## config.mk

```make
export PLATFORM = ihp-sg13g2
export DESIGN_NAME = mux_sel_arbiter_flat
export DESIGN_NICKNAME = d
export VERILOG_FILES = /design/src/rtl/mux_sel_arbiter_if.sv /design/src/rtl/mux_sel_arbiter.sv /design/src/flat_wrapper.sv
export SDC_FILE = /design/constraint.sdc
export NUM_CORES = 1
export LEC_CHECK = 0
export BUFFER_PORTS_ARGS = -buffer_cell sg13g2_buf_2
export CAP_MARGIN = 20
export CORE_ASPECT_RATIO = 0.9
export CORE_MARGIN = 18
export CORE_UTILIZATION = 30
export DETAILED_ROUTE_END_ITERATION = 6
export GPL_ROUTABILITY_DRIVEN = 0
export HOLD_SLACK_MARGIN = 0.05
export PLACE_DENSITY = 0.59
export SYNTH_ARGS = -nofsm -noshare
export SYNTH_HDL_FRONTEND = slang
export SYNTH_SLANG_ARGS = --single-unit
```

## constraint.sdc

```tcl
create_clock -name clk -period 3 [get_ports clk]
set_clock_uncertainty 0.15 [all_clocks]
set_input_delay 0.15 -clock clk [delete_from_list [all_inputs] [get_ports clk]]
set_output_delay 0.15 -clock clk [all_outputs]
set_load 0.02 [all_outputs]
```

## src/rtl/mux_sel_arbiter_if.sv

```systemverilog
// Request/grant bus between the requesters and the shared-MUX arbiter.
// The master side drives req/done; the arbiter (slave) returns grant/select/valid.
interface mux_sel_arbiter_if #(
  parameter int N_REQ     = 4,
  parameter int SEL_WIDTH = 2
);
  logic [N_REQ-1:0]     req;
  logic [N_REQ-1:0]     done;
  logic [N_REQ-1:0]     grant;
  logic [SEL_WIDTH-1:0] select;
  logic                 valid;

  modport master (
    output req,
    output done,
    input  grant,
    input  select,
    input  valid
  );

  modport slave (
    input  req,
    input  done,
    output grant,
    output select,
    output valid
  );
endinterface

```

## src/rtl/mux_sel_arbiter.sv

```systemverilog
// Round-robin owner arbiter for a shared N-input MUX: one-hot grant, MUX select
// index and bounded tenure (MAX_HOLD), with back-to-back handover and no idle bubble.
module mux_sel_arbiter #(
  parameter int N_REQ     = 4,
  parameter int SEL_WIDTH = 2,
  parameter int MAX_HOLD  = 4
) (
  input  logic             clk,
  input  logic             reset,
  mux_sel_arbiter_if.slave bus
);

  localparam int HOLD_W = (MAX_HOLD > 0) ? $clog2(MAX_HOLD + 1) : 1;
  localparam logic [HOLD_W-1:0] HOLD_MAX = (MAX_HOLD > 0) ? HOLD_W'(MAX_HOLD) : HOLD_W'(1);

  typedef enum logic {
    ST_IDLE = 1'b0,
    ST_OWN  = 1'b1
  } state_e;

  state_e               state_q;
  logic [N_REQ-1:0]     grant_q;
  logic [SEL_WIDTH-1:0] select_q;
  logic                 valid_q;
  logic [SEL_WIDTH-1:0] last_q;
  logic [HOLD_W-1:0]    hold_q;
  logic [HOLD_W-1:0]    hold_d;

  logic [N_REQ-1:0]     elig_s;
  logic                 own_req_s;
  logic                 own_done_s;
  logic                 timeout_s;
  logic                 release_s;
  logic                 any_elig_s;
  logic [SEL_WIDTH-1:0] base_s;
  logic [SEL_WIDTH-1:0] idx_s;
  logic [SEL_WIDTH-1:0] winner_s;
  logic [N_REQ-1:0]     winner_oh_s;

  // Release detection and round-robin winner search over the eligible requests.
  always_comb begin
    // grant_q is zero in IDLE, so this is plain req there and req minus the owner otherwise
    elig_s      = bus.req & ~grant_q;
    own_req_s   = |(bus.req & grant_q);
    own_done_s  = |(bus.done & grant_q);
    timeout_s   = (MAX_HOLD != 0) && (hold_q == HOLD_MAX) && (|elig_s);
    release_s   = (state_q == ST_OWN) && (!own_req_s || own_done_s || timeout_s);
    any_elig_s  = |elig_s;
    base_s      = (state_q == ST_OWN) ? select_q : last_q;
    hold_d      = (hold_q < HOLD_MAX) ? (hold_q + HOLD_W'(1)) : hold_q;
    idx_s       = '0;
    winner_s    = '0;
    // Scan from farthest to nearest so the nearest eligible index after base wins.
    for (int i = N_REQ; i >= 1; i--) begin
      idx_s    = SEL_WIDTH'((int'(base_s) + i) % N_REQ);
      winner_s = elig_s[idx_s] ? idx_s : winner_s;
    end
    winner_oh_s = {{(N_REQ-1){1'b0}}, 1'b1} << winner_s;
  end

  // Ownership FSM with registered grant/select/valid and tenure counter.
  always_ff @(posedge clk) begin
    if (reset) begin
      state_q  <= ST_IDLE;
      grant_q  <= '0;
      select_q <= '0;
      valid_q  <= 1'b0;
      hold_q   <= '0;
      last_q   <= SEL_WIDTH'(N_REQ - 1);
    end else begin
      case (state_q)
        ST_IDLE: begin
          if (any_elig_s) begin
            state_q  <= ST_OWN;
            grant_q  <= winner_oh_s;
            select_q <= winner_s;
            valid_q  <= 1'b1;
            hold_q   <= HOLD_W'(1);
          end
        end
        ST_OWN: begin
          if (release_s) begin
            last_q <= select_q;
            if (any_elig_s) begin
              grant_q  <= winner_oh_s;
              select_q <= winner_s;
              valid_q  <= 1'b1;
              hold_q   <= HOLD_W'(1);
            end else begin
              state_q  <= ST_IDLE;
              grant_q  <= '0;
              select_q <= '0;
              valid_q  <= 1'b0;
              hold_q   <= '0;
            end
          end else begin
            hold_q <= hold_d;
          end
        end
        default: begin
          state_q  <= ST_IDLE;
          grant_q  <= '0;
          select_q <= '0;
          valid_q  <= 1'b0;
          hold_q   <= '0;
        end
      endcase
    end
  end

  assign bus.grant  = grant_q;
  assign bus.select = select_q;
  assign bus.valid  = valid_q;

endmodule

```

## src/flat_wrapper.sv

```systemverilog
// flat-port wrapper written by rule: the top's interface ports become plain ports
module mux_sel_arbiter_flat 
#(
  parameter int N_REQ     = 4,
  parameter int SEL_WIDTH = 2,
  parameter int MAX_HOLD  = 4
)
  (clk, reset, bus_req, bus_done, bus_grant, bus_select, bus_valid);
  mux_sel_arbiter_if #(.N_REQ(N_REQ), .SEL_WIDTH(SEL_WIDTH)) bus_i ();
  input  logic clk;
  input  logic reset;
  input wire logic [$bits(bus_i.req)-1:0] bus_req;
  input wire logic [$bits(bus_i.done)-1:0] bus_done;
  output wire logic [$bits(bus_i.grant)-1:0] bus_grant;
  output wire logic [$bits(bus_i.select)-1:0] bus_select;
  output wire logic [$bits(bus_i.valid)-1:0] bus_valid;
  assign bus_i.req = bus_req;
  assign bus_i.done = bus_done;
  assign bus_grant = bus_i.grant;
  assign bus_select = bus_i.select;
  assign bus_valid = bus_i.valid;
  mux_sel_arbiter #(.N_REQ(N_REQ), .SEL_WIDTH(SEL_WIDTH), .MAX_HOLD(MAX_HOLD)) u_core (.clk(clk), .reset(reset), .bus(bus_i));
endmodule
```

# [After elaboration in Yosys (flattened, before gate mapping)]
# Cells that the tools add are included.
[totals] regBits=13 inputBits=10 output_inout_bits=7 word_cells=69
[op_classes] add_sub_neg=5 order_cmp=5 eq_ne=4 n_shift=1 muxes=32 n_bitwise=5 n_reduce_logical=11
[ops] op="$mux W2" count=8
[ops] op="$and A4 B4 Y4" count=3
[ops] op="$lt A2 B3 Y1 const B" count=4
[ops] op="$mux W4" count=3
[ops] op="$reduce_or A4 Y1" count=3
[ops] op="$mux W1" count=9
[ops] op="$mux W3" count=3
[ops] op="$bmux W1 S2" count=4
[ops] op="$pmux W4 S2" count=1
[ops] op="$pmux W3 S2" count=1
[ops] op="$reduce_and A2 Y1" count=3
[ops] op="$add A2 B1 Y2 const B" count=2
[ops] op="$add A2 B2 Y2 const B" count=2
[ops] op="$not A4 Y4" count=1
[ops] op="$pmux W1 S2" count=2
[ops] op="$pmux W2 S2" count=1
[ops] op="$shl A1 B2 Y4 const A" count=1
[ops] op="$add A3 B1 Y3 const B" count=1
[ops] op="$eq A3 B3 Y1 const B" count=1
[ops] op="$lt A3 B3 Y1 const B" count=1
[ops] op="$ne A3 B3 Y1 const B" count=1
[ops] op="$logic_and A1 B1 Y1" count=2
[ops] op="$logic_or A1 B1 Y1" count=2
[ops] op="$ne A2 B1 Y1 const B" count=1
[ops] op="other kinds (3)" count=3

# [Depth between registers and ports, before layout]
# Gate-level depths: netlist of the first run.
[logic_depth] word_depth=12 ltp_mapped=7 depth_no_buf=6

# [Worst setup path after synthesis of the first run]
# No wires, ideal clock.
[synth_path] path_kind="reg2reg" from="register u_core.grant_q[1] (netlist: u_core.bus.grant[1])" to="register u_core.last_q[0]" setup_ps=119 arrival_time_ps=1189 required_ps=2731 setup_slack_ps=1542 stages_incl_launch_ff=7 n_path_buf=0 synth_period_minus_slack_ps=1458 path_cell_list="dfrbpq_1 > nand2b_2 > nand4_1 > a221oi_1 > nand2b_2 > mux2_1 > or2_1"
[synth_between] elab_chain_len=7 word_cells_on_any_way=13 cone_classes="bitwise: 4; reduce/logical: 9"
[synth_rtl] element="from (decl)" line_no="mux_sel_arbiter.sv:22" source="logic [N_REQ-1:0] grant_q;"
[synth_rtl] element="from (signal assigned)" line_no="mux_sel_arbiter.sv:75" source="grant_q <= winner_oh_s;"
[synth_rtl] element="from (signal assigned)" line_no="mux_sel_arbiter.sv:85" source="grant_q <= winner_oh_s;"
[synth_rtl] element="$and A4 B4 Y4 / $not A4 Y4 (equally long branches)" line_no="mux_sel_arbiter.sv:44, mux_sel_arbiter.sv:43"
[synth_rtl] element="$reduce_or A4 Y1 / $and A4 B4 Y4 (equally long branches)" line_no="mux_sel_arbiter.sv:44, mux_sel_arbiter.sv:43"
[synth_rtl] element="$logic_not A1 Y1 / $reduce_or A4 Y1 (equally long branches)" line_no="mux_sel_arbiter.sv:47, mux_sel_arbiter.sv:46"
[synth_rtl] element="$logic_or A1 B1 Y1 / $logic_and A1 B1 Y1 (equally long branches)" line_no="mux_sel_arbiter.sv:47, mux_sel_arbiter.sv:46"
[synth_rtl] element="$logic_or A1 B1 Y1 (*)" line_no="mux_sel_arbiter.sv:47" source="release_s = (state_q == ST_OWN) && (!own_req_s || own_done_s || timeout_s);"
[synth_rtl] element="$logic_and A1 B1 Y1 (*)" line_no="mux_sel_arbiter.sv:47"
[synth_rtl] element="$reduce_and A2 Y1 (no source line) (*)"
[synth_rtl] element="to (signal assigned)" line_no="mux_sel_arbiter.sv:69" source="last_q <= SEL_WIDTH'(N_REQ - 1);"
[synth_rtl] element="to (signal assigned)" line_no="mux_sel_arbiter.sv:83" source="last_q <= select_q;"
[synth_rtl] element="to (decl)" line_no="mux_sel_arbiter.sv:25" source="logic [SEL_WIDTH-1:0] last_q;"
# Mark *: on every way between the ends. The rest lies on a longest branch, timed or not.
# A chain may end at the register's enable or synchronous reset.

# [Worst setup path after layout of the first run]
# Ends and elaborated chain as after synthesis.

==> results of run 1 <==
==> cell usage after synthesis <==
master / number / area (um2)
nor3_1: 3 / 27.22
buf_4: 1 / 14.52
dlygate4sd2_1: 1 / 14.52
nand3_1: 1 / 9.072
and2_1: 1 / 9.072
inv_1: 4 / 21.77
a22oi_1: 5 / 54.24
nand2_1: 8 / 58.06
nor2b_1: 2 / 18.14
nand4_1: 1 / 10.89
o21ai_1: 10 / 90.72
nand2b_1: 4 / 36.29
mux2_1: 4 / 72.58
a221oi_1: 3 / 43.55
mux2_2: 1 / 19.96
or2_1: 5 / 45.36
or3_1: 1 / 12.70
nand3b_1: 3 / 38.10
a21o_1: 2 / 25.40
a21oi_1: 7 / 63.50
inv_4: 1 / 10.89
nor2_1: 8 / 58.06
nand2b_2: 5 / 72.58
dfrbpq_1: 13 / 636.9
buf_2: 1 / 9.072
tiehi: 1 / 7.258
==> metal layers <==
layer / routed length, um / vias up / track usage [%]
Metal5: 0 / - / 0
Metal2: 1481 / 314 / 9.270
Metal4: 16 / 0 / 0
Metal1: - / 396 / -
Metal3: 1200 / 6 / 5.568
==> worst min-delay path by stage <==
| stage | startpoint | endpoint |
|---|---|---|
| after floorplan | reset | u_core.bus.grant[1] |
| after global placement | u_core.bus.valid | u_core.bus.valid |
| after detailed placement | u_core.bus.valid | u_core.bus.valid |
| after CTS | u_core.bus.valid | u_core.bus.valid |
| after global routing | u_core.bus.valid | u_core.bus.valid |
| final | u_core.bus.valid | u_core.bus.valid |
==> power breakdown <==
| part | internal, mW | switching (mW) | total [mW] |
|---|---|---|---|
| Clock | 0.0379 | 0.0365 | 0.0746 |
| Sequential | 0.273 | 0.0206 | 0.294 |
| Combinational | 0.0800 | 0.0892 | 0.169 |
==> cells by family after synthesis <==
logic type | Yosys count | synth area share [%]
flops | 13 | 43.02
compound gates | 27 | 18.74
other cells | 1 | 0.4903
mux | 5 | 6.251
buf+inv | 8 | 4.780
simple gates | 42 | 26.72
==> repair_timing <==
action / in CTS / in global routing
hold buffers: 1 / 0
hold endpoints to repair: 2 / 0
endpoints found under the setup margin: 0 / 0
==> metrics by stage <==
step / utilization, % / worst slack, ps / total power [mW] / area, um2 / instances
final: 37.18 / 1395 / 0.5378 / 1755 / 128
after global routing: 37.18 / 1236 / 0.5709 / 1755 / 128
after CTS: 37.18 / 1411 / 0.5398 / 1755 / 128
after detailed placement: 35.79 / 1438 / 0.4631 / 1689 / 123
after global placement: 35.79 / 1448 / 0.4620 / 1689 / 123
after floorplan: - / 1542 / 0.4176 / 1568 / 108
==> sequential cells by signal, indices dropped and copies added (netlist names) <==
| signal | cells |
|---|---|
| u_core.bus.grant | 4 |
| u_core.bus.select | 2 |
| u_core.bus.valid | 1 |
| u_core.hold_q | 3 |
| u_core.last_q | 2 |
| u_core.state_q | 1 |
==> cell type report <==
cell class                 instances  share of cell area [%]
inverter                           5                   1.861
sequential                        13                   36.30
tie                               13                   5.377
multi-input combinational         74                   43.64
clock inverter                     1                  0.3102
timing repair buffer              19                   10.03
clock buffer                       3                   2.482
==> critical path: stages, from the launching register on <==
cell and delay, ps:
dfrbpq_1 230, nand2b_2 140, nand4_1 280, a221oi_1 250, nand2b_2 170, mux2_1 160, or2_1 110
==> results.yml, run 1 <==
grt:
  grt_start_max_net_pins: 9
  grt_pass1_vias: 751
  first_pass_grt_wire_length_um: 4492
  antenna_found_initial: 0
  groute.usage.overall_pct: 3.587
  gr-total-overflow: 0
floorplanning:
  core_area_um2: 4719
  chipHeight_um: 102.6
  initial_core_util_pct: 31.37
  io_pins: 17
  tap-cell-count: 0
  die_extent_in_x_um: 110.1
  core_rows: 17
  design.die.area_um2: 11300
clocking:
  max-clock-path-buffers: 2
  tritoncts_num_sinks: 13
  htreeDepth: 1
  clk_pin_slew_ps: 50
  cts_tree: "done"
  post_cts.repair.setup_buffers: 0
  cts_root_buf: "buf_4"
  worstSkewPairLatency_ps: 170
  cts-buffers-inserted: 3
  cts_repair_resize_count: 0
place:
  place.detailed.hpwl_um: 2213
  number_of_buffer_cells_added_on_primary_ports: 16
synth:
  netlist_area_um2: 1481
  post_synth.cell_area_avg_um2: 15.42
  ys_seq_area_share_pct: 43.02
  synth_warnings: 1
  syn_inst: 96
  synth_cell_types: 26
  ys_ff_latch: 13
timing:
  max_slew_headroom_pct: 86.58
  drv_slew: 0
  finalHoldWorstSlack_ps: 161.0
  fanout_violations: 0
  number_of_hold_slack_violations_in_the_final_timing_report: 0
  grt_setup_unrepaired: "no"
  timing.final.crit_share_pct: 53.49
  achievable-frequency_ghz: 0.6232
  report.final.setup_viol: 0
  timing.setup.tns_ps: 0
  final.min_clock_period_ps: 1605
  worstMarginPinSlew_ps: 336.5
critical_path:
  worstSetupEndpointType: "flop"
  setup.worst_path.end: "u_core.last_q[0]"
  reg2regPathDepth: 6
  crit_fanout: 6
  critical_path.startpoint_type: "flop"
  crit_required_ps: 2910
  setup.reg_to_reg.worst_slack_ps: 1400
  worst-endpoint-arrival_ps: 1510
  crit-reg2reg-capture: "u_core.last_q[0]"
  crit_start: "u_core.bus.grant[1]"
  path_class: "flop to flop"
  r2r-start: "u_core.bus.grant[1]"
cells_and_area:
  n_antenna_cell: 0
  syn_to_final_growth_pct: 18.50
  design.final.nets: 139
  final_common_cell: "buf_2"
  fill_count: 316
  multiInputGateArea_um2: 765.7
  ff_latch_area_um2: 636.9
  final_layout_size_suffix_gt1_share_pct: 20.31
  layout.cells.most_common_list: "16 x buf_2, 13 x dfrbpq_1, 13 x tiehi"
power:
  static-leakage-power_nw: 190.2
  power_density_nw_per_um2: 306.5
  worst_case_vdd_ir_drop_mv: 2.467
routing:
  detail_route.wirelength_um: 2699
  drc: 0
  dr_total_vias: 716
  routed_via_density: 5.594
  drtPass1Iterations: 4
  detail_route.wl_per_cell_um: 21.09
  antenna_left: 0
  drtIter0Drc: 41
run:
  max_cap_viol_count: 0
run_status:
  status: "finished clean"
worst_hold_path:
  hold_path_class: "flop to flop"
  timing.hold.worst_path_depth: 2
No activity file was read; power rests on OpenSTA's default activity.
==> inputs of run 2 (changes only) <==
Clock period 3 ns to 1.6 ns, I/O delays scaled along.
==> run 2 against run 1 <==
  * Count of clock-buffer cells in the layout unchanged
  * Sequential power grew 88%
  * Combinational power rose by 96%
  * Final cell count rose by 3.1%
  * Die area did not move
  * Utilization increased by 0.69 points
  * Global-route usage up 0.073 points
  * Clock power up 92%
  * Hold slack improved by 11 ps
  * Maximum frequency is 9.7% higher
  * First-iteration DRC count increased by 39%
  * Critical path type unchanged
  * Largest power group unchanged
==> results.yml, run 2 (synthesis results as in run 1) <==
place:
  number_of_buffer_cells_added_on_primary_ports: 16
  placed_cell_count: 125
  pre_cts_ws_ps: 61.26
  place.detailed.hpwl_um: 2317
grt:
  grt_start_max_net_pins: 9
  gr-total-overflow: 0
  grt_pass1_vias: 755
  antenna_found_initial: 0
  groute.usage.overall_pct: 3.660
  first_pass_grt_wire_length_um: 4629
floorplanning:
  chipHeight_um: 102.6
  initial_core_util_pct: 31.37
  core_rows: 17
  io_pins: 17
  core_area_um2: 4719
  tap-cell-count: 0
  design.die.area_um2: 11300
  die_extent_in_x_um: 110.1
timing:
  fanout_violations: 0
  report.final.setup_viol: 0
  max_slew_headroom_pct: 93.02
  timing.setup.tns_ps: 0
  worstMarginPinSlew_ps: 175.0
  final.min_clock_period_ps: 1463
  timing.final.crit_share_pct: 91.45
  achievable-frequency_ghz: 0.6835
  timing.final.ws_setup_ps: 136.9
  number_of_hold_slack_violations_in_the_final_timing_report: 0
  drv_slew: 0
  grt_setup_unrepaired: "no"
cells_and_area:
  ff_latch_area_um2: 636.9
  layout.cells.most_common_list: "18 x buf_2, 13 x dfrbpq_1, 13 x tiehi"
  final_layout_size_suffix_gt1_share_pct: 21.21
  design.final.nets: 143
  largest_register_ffs: 4
  final_common_cell: "buf_2"
  layoutNonFillerInstCount: 132
  multiInputGateArea_um2: 765.7
  syn_to_final_growth_pct: 20.71
  fill_count: 319
  n_antenna_cell: 0
clocking:
  cts_tree: "done"
  tritoncts_num_sinks: 13
  cts_root_buf: "buf_4"
  cts-buffers-inserted: 3
  max-clock-path-buffers: 2
  htreeDepth: 1
  worstSkewPairLatency_ps: 170
  clk_pin_slew_ps: 50
routing:
  routed_via_density: 5.644
  drtPass1Iterations: 4
  dr_total_vias: 745
  antenna_left: 0
  detail_route.wirelength_um: 2821
  drc: 0
  drtIter0Drc: 57
  detail_route.wl_per_cell_um: 21.37
critical_path:
  worstSetupEndpointType: "flop"
  worst-endpoint-arrival_ps: 1360
  crit_fanout: 8
  path_class: "flop to flop"
  critical_path.startpoint_type: "flop"
  r2r-start: "u_core.state_q"
  crit-reg2reg-capture: "u_core.bus.select[1]"
  setup.reg_to_reg.worst_slack_ps: 140
  reg2regPathDepth: 8
  crit_required_ps: 1500
worst_hold_path:
  timing.hold.worst.start: "u_core.bus.valid"
  hold_path_class: "flop to flop"
  min_delay_worst_endpoint: "u_core.bus.valid"
  timing.hold.worst_path_depth: 2
run_status:
  status: "finished clean"
run:
  max_cap_viol_count: 0
power:
  static-leakage-power_nw: 187.2
  worst_case_vdd_ir_drop_mv: 3.116
  power_density_nw_per_um2: 574.0
  power_mw: 1.026
==> run 2: area by class of cell <==
cell class	count	area share (%)
Inverter	5	1.827
Clock inverter	1	0.3046
Sequential cell	13	35.63
Tie cell	13	5.279
Timing Repair Buffer	23	11.68
Multi-Input combinational cell	74	42.84
Clock buffer	3	2.437
==> run 2: timing repair <==
action,4_1_cts,5_1_grt
setup buffers,0,2
hold buffers,1,0
setup endpoints to repair,0,5
endpoints found under the hold margin,5,0
resized for setup,0,0
==> run 2: critical path, stage by stage (launching register included) <==
cell and delay [ps]:
dfrbpq_1 280, mux2_1 240, o21ai_1 120, o21ai_1 70
a221oi_1 140, buf_2 120, buf_2 80, nand2b_1 50
a21oi_1 70
==> run 2: worst max path at each step <==
stage                     slack, ps                 from  cells after the start                    to
after global placement          100       u_core.state_q                      6   u_core.bus.grant[0]
after CTS                        30       u_core.state_q                      6   u_core.bus.grant[2]
after floorplan                 140  u_core.bus.grant[1]                      6      u_core.last_q[0]
after global routing             10       u_core.state_q                      8  u_core.bus.select[1]
after detailed placement         60       u_core.state_q                      6   u_core.bus.grant[2]
final                           140       u_core.state_q                      8  u_core.bus.select[1]
==> run 2: through the flow <==
stage | util, % | hold WS [ps] | cell area, um2
global route | 37.87 | 208.7 | 1787
global placement | 36.10 | 99.05 | 1704
detailed placement | 36.10 | 104.6 | 1704
floorplan | - | 57.78 | 1568
CTS | 37.49 | 179.6 | 1769
finish | 37.87 | 172.1 | 1787
==> run 2: power by group <==
part	internal, mW	switching (mW)
combinational	0.162	0.169
sequential	0.512	0.0392
clock	0.0712	0.0717
==> run 2: routing by layer <==
metal | vias up | track usage, % | wire length, um
Metal5 | - | 0 | 0
Metal4 | 0 | 0 | 34
Metal3 | 8 | 5.125 | 1162
Metal2 | 333 | 10.21 | 1623
Metal1 | 404 | - | -
==> inputs of run 3 (changes only) <==
Settings changed: BUFFER_PORTS_ARGS -buffer_cell sg13g2_buf_2 to -buffer_cell sg13g2_buf_4, CORE_AREA set to 18 18 81 84, CORE_ASPECT_RATIO 0.9 to not set, CORE_MARGIN 18 to not set, CORE_UTILIZATION 30 to not set, CTS_CLUSTER_SIZE set to 5, DIE_AREA set to 0 0 99 102, PLACE_DENSITY 0.59 to 0.69.
==> run 3 against run 2 <==
  * Die area is 11% lower
  * Final cell count is 0.76% lower
  * First-iteration DRC count is 12% higher
  * Largest cell class unchanged
==> results.yml, run 3 (synthesis results as in run 1) <==
power:
  share_clk_of_total_power_pct: 10.8
  power_mw: 1.011
  static-leakage-power_nw: 142.2
  cell_internal_pwr_mw: 0.7295
  power_switching_share_pct: 27.83
  power.net_switching_mw: 0.2813
  power_density_nw_per_um2: 546.3
  combinationalPowerShare_pct: 35.1
  sequentialPowerShare_pct: 54.1
  worst_case_vdd_ir_drop_mv: 4.967
run:
  max_cap_viol_count: 0
routing:
  routed_via_density: 5.763
  detail_route.wl_per_cell_um: 21.21
  detail_route.wirelength_um: 2779
  antenna_left: 0
  drc: 0
  metal3WireLength_um: 1161
  sum_of_routed_wire_segments_on_metal2_um: 1541
  dr_total_vias: 755
  drtPass1Iterations: 4
  routed_metal4_length_um: 76
  drtIter0Drc: 64
clocking:
  tritoncts_num_sinks: 13
  cts_repair_resize_count: 0
  cts_tree: "done"
  worstSkewPairLatency_ps: 180
  htreeDepth: 1
  cts-buffers-inserted: 3
  clk_pin_slew_ps: 80
  max-clock-path-buffers: 2
  cts_root_buf: "buf_2"
place:
  place.detailed.hpwl_um: 2257
  placement.cell_area_um2: 1785
  placed_cell_count: 124
  number_of_buffer_cells_added_on_primary_ports: 16
timing:
  report.final.setup_viol: 0
  achievable-frequency_ghz: 0.6883
  max_slew_headroom_pct: 90.45
  fanout_violations: 0
  number_of_hold_slack_violations_in_the_final_timing_report: 0
  final.min_clock_period_ps: 1453
  grt_setup_unrepaired: "no"
  timing.final.crit_share_pct: 90.80
  worstMarginPinSlew_ps: 239.4
  timing.setup.tns_ps: 0
  drv_slew: 0
cells_and_area:
  stdcell_area_um2: 1851
  final_layout_size_suffix_gt1_share_pct: 21.37
  design.final.nets: 142
  layoutNonFillerInstCount: 131
  syn_to_final_growth_pct: 25.00
  final_common_cell: "buf_4"
  layout.cells.most_common_list: "16 x buf_4, 13 x dfrbpq_1, 13 x tiehi"
  n_antenna_cell: 0
  largest_register_ffs: 4
floorplanning:
  initial_core_util_pct: 36.92
  chipHeight_um: 102
  core_rows: 17
  tap-cell-count: 0
  die_extent_in_x_um: 99
  io_pins: 17
  design.die.area_um2: 10100
  core_area_um2: 4010
run_status:
  status: "finished clean"
critical_path:
  crit_fanout: 6
  path_class: "flop to flop"
  critical_path.startpoint_type: "flop"
  worst-endpoint-arrival_ps: 1380
  worstSetupEndpointType: "flop"
  crit_required_ps: 1530
grt:
  gr-total-overflow: 0
  first_pass_grt_wire_length_um: 4528
  grt_pass1_vias: 783
  antenna_found_initial: 0
  groute.usage.overall_pct: 4.120
  grt_start_max_net_pins: 9
worst_hold_path:
  hold_path_class: "primary input to flop"
run 3: path summary, 6_finish.rpt:
kind / from / to / slack (ps) / depth (start not counted)
min reg2reg: u_core.bus.valid / u_core.bus.valid / 180 / 2
min: bus_req[2] / u_core.bus.grant[2] / 150 / 6
max reg2reg: u_core.bus.grant[1] / u_core.last_q[0] / 150 / 6
max: u_core.bus.grant[1] / u_core.last_q[0] / 150 / 6
run 3: what timing repair did:
action | CTS | global route
hold buffers | 1 | 0
setup buffers | 0 | 2
setup endpoints to repair | 0 | 3
endpoints found under the hold margin | 5 | 0
run 3: area by class of cell:
cell class | instances | area (um2)
fillers | 256 | 2159
multi-input cells | 74 | 765.7
flip-flops and latches | 13 | 636.9
repair buffers | 22 | 288.5
tie cells | 13 | 94.35
inverters | 5 | 32.66
clock buffers | 3 | 27.22
clock inverters | 1 | 5.443
run 3: critical path, stage by stage, from the launching register on:
cell	delay, ps
dfrbpq_1	250
nand2b_2	140
nand4_1	180
a221oi_1	200
nand2b_2	160
mux2_1	170
or2_1	100
run 3: power by group through the flow:
stage               combinational [mW]  clock (mW)  sequential (mW)
floorplan                        0.217           0            0.566
global placement                 0.332           0            0.556
detailed placement               0.338           0            0.557
CTS                              0.341       0.118            0.546
global route                     0.388       0.130            0.551
finish                           0.354       0.109            0.547
run 3: through the flow:
step                util [%]  hold slack [ps]  setup WS [ps]
detailed placement     44.52            89.27          81.42
finish                 46.15            147.9          147.2
floorplan                  -            57.78          141.7
global placement       44.52            86.34          89.69
CTS                    45.75            143.4          61.35
global route           46.15            179.4          52.13
run 3: routing by layer:
metal	share of wire [%]	GRT usage (%)	vias up
Metal3	42	6.094	28
Metal5	0	0	-
Metal4	2.7	0	0
Metal1	-	-	401
Metal2	55	10.86	326
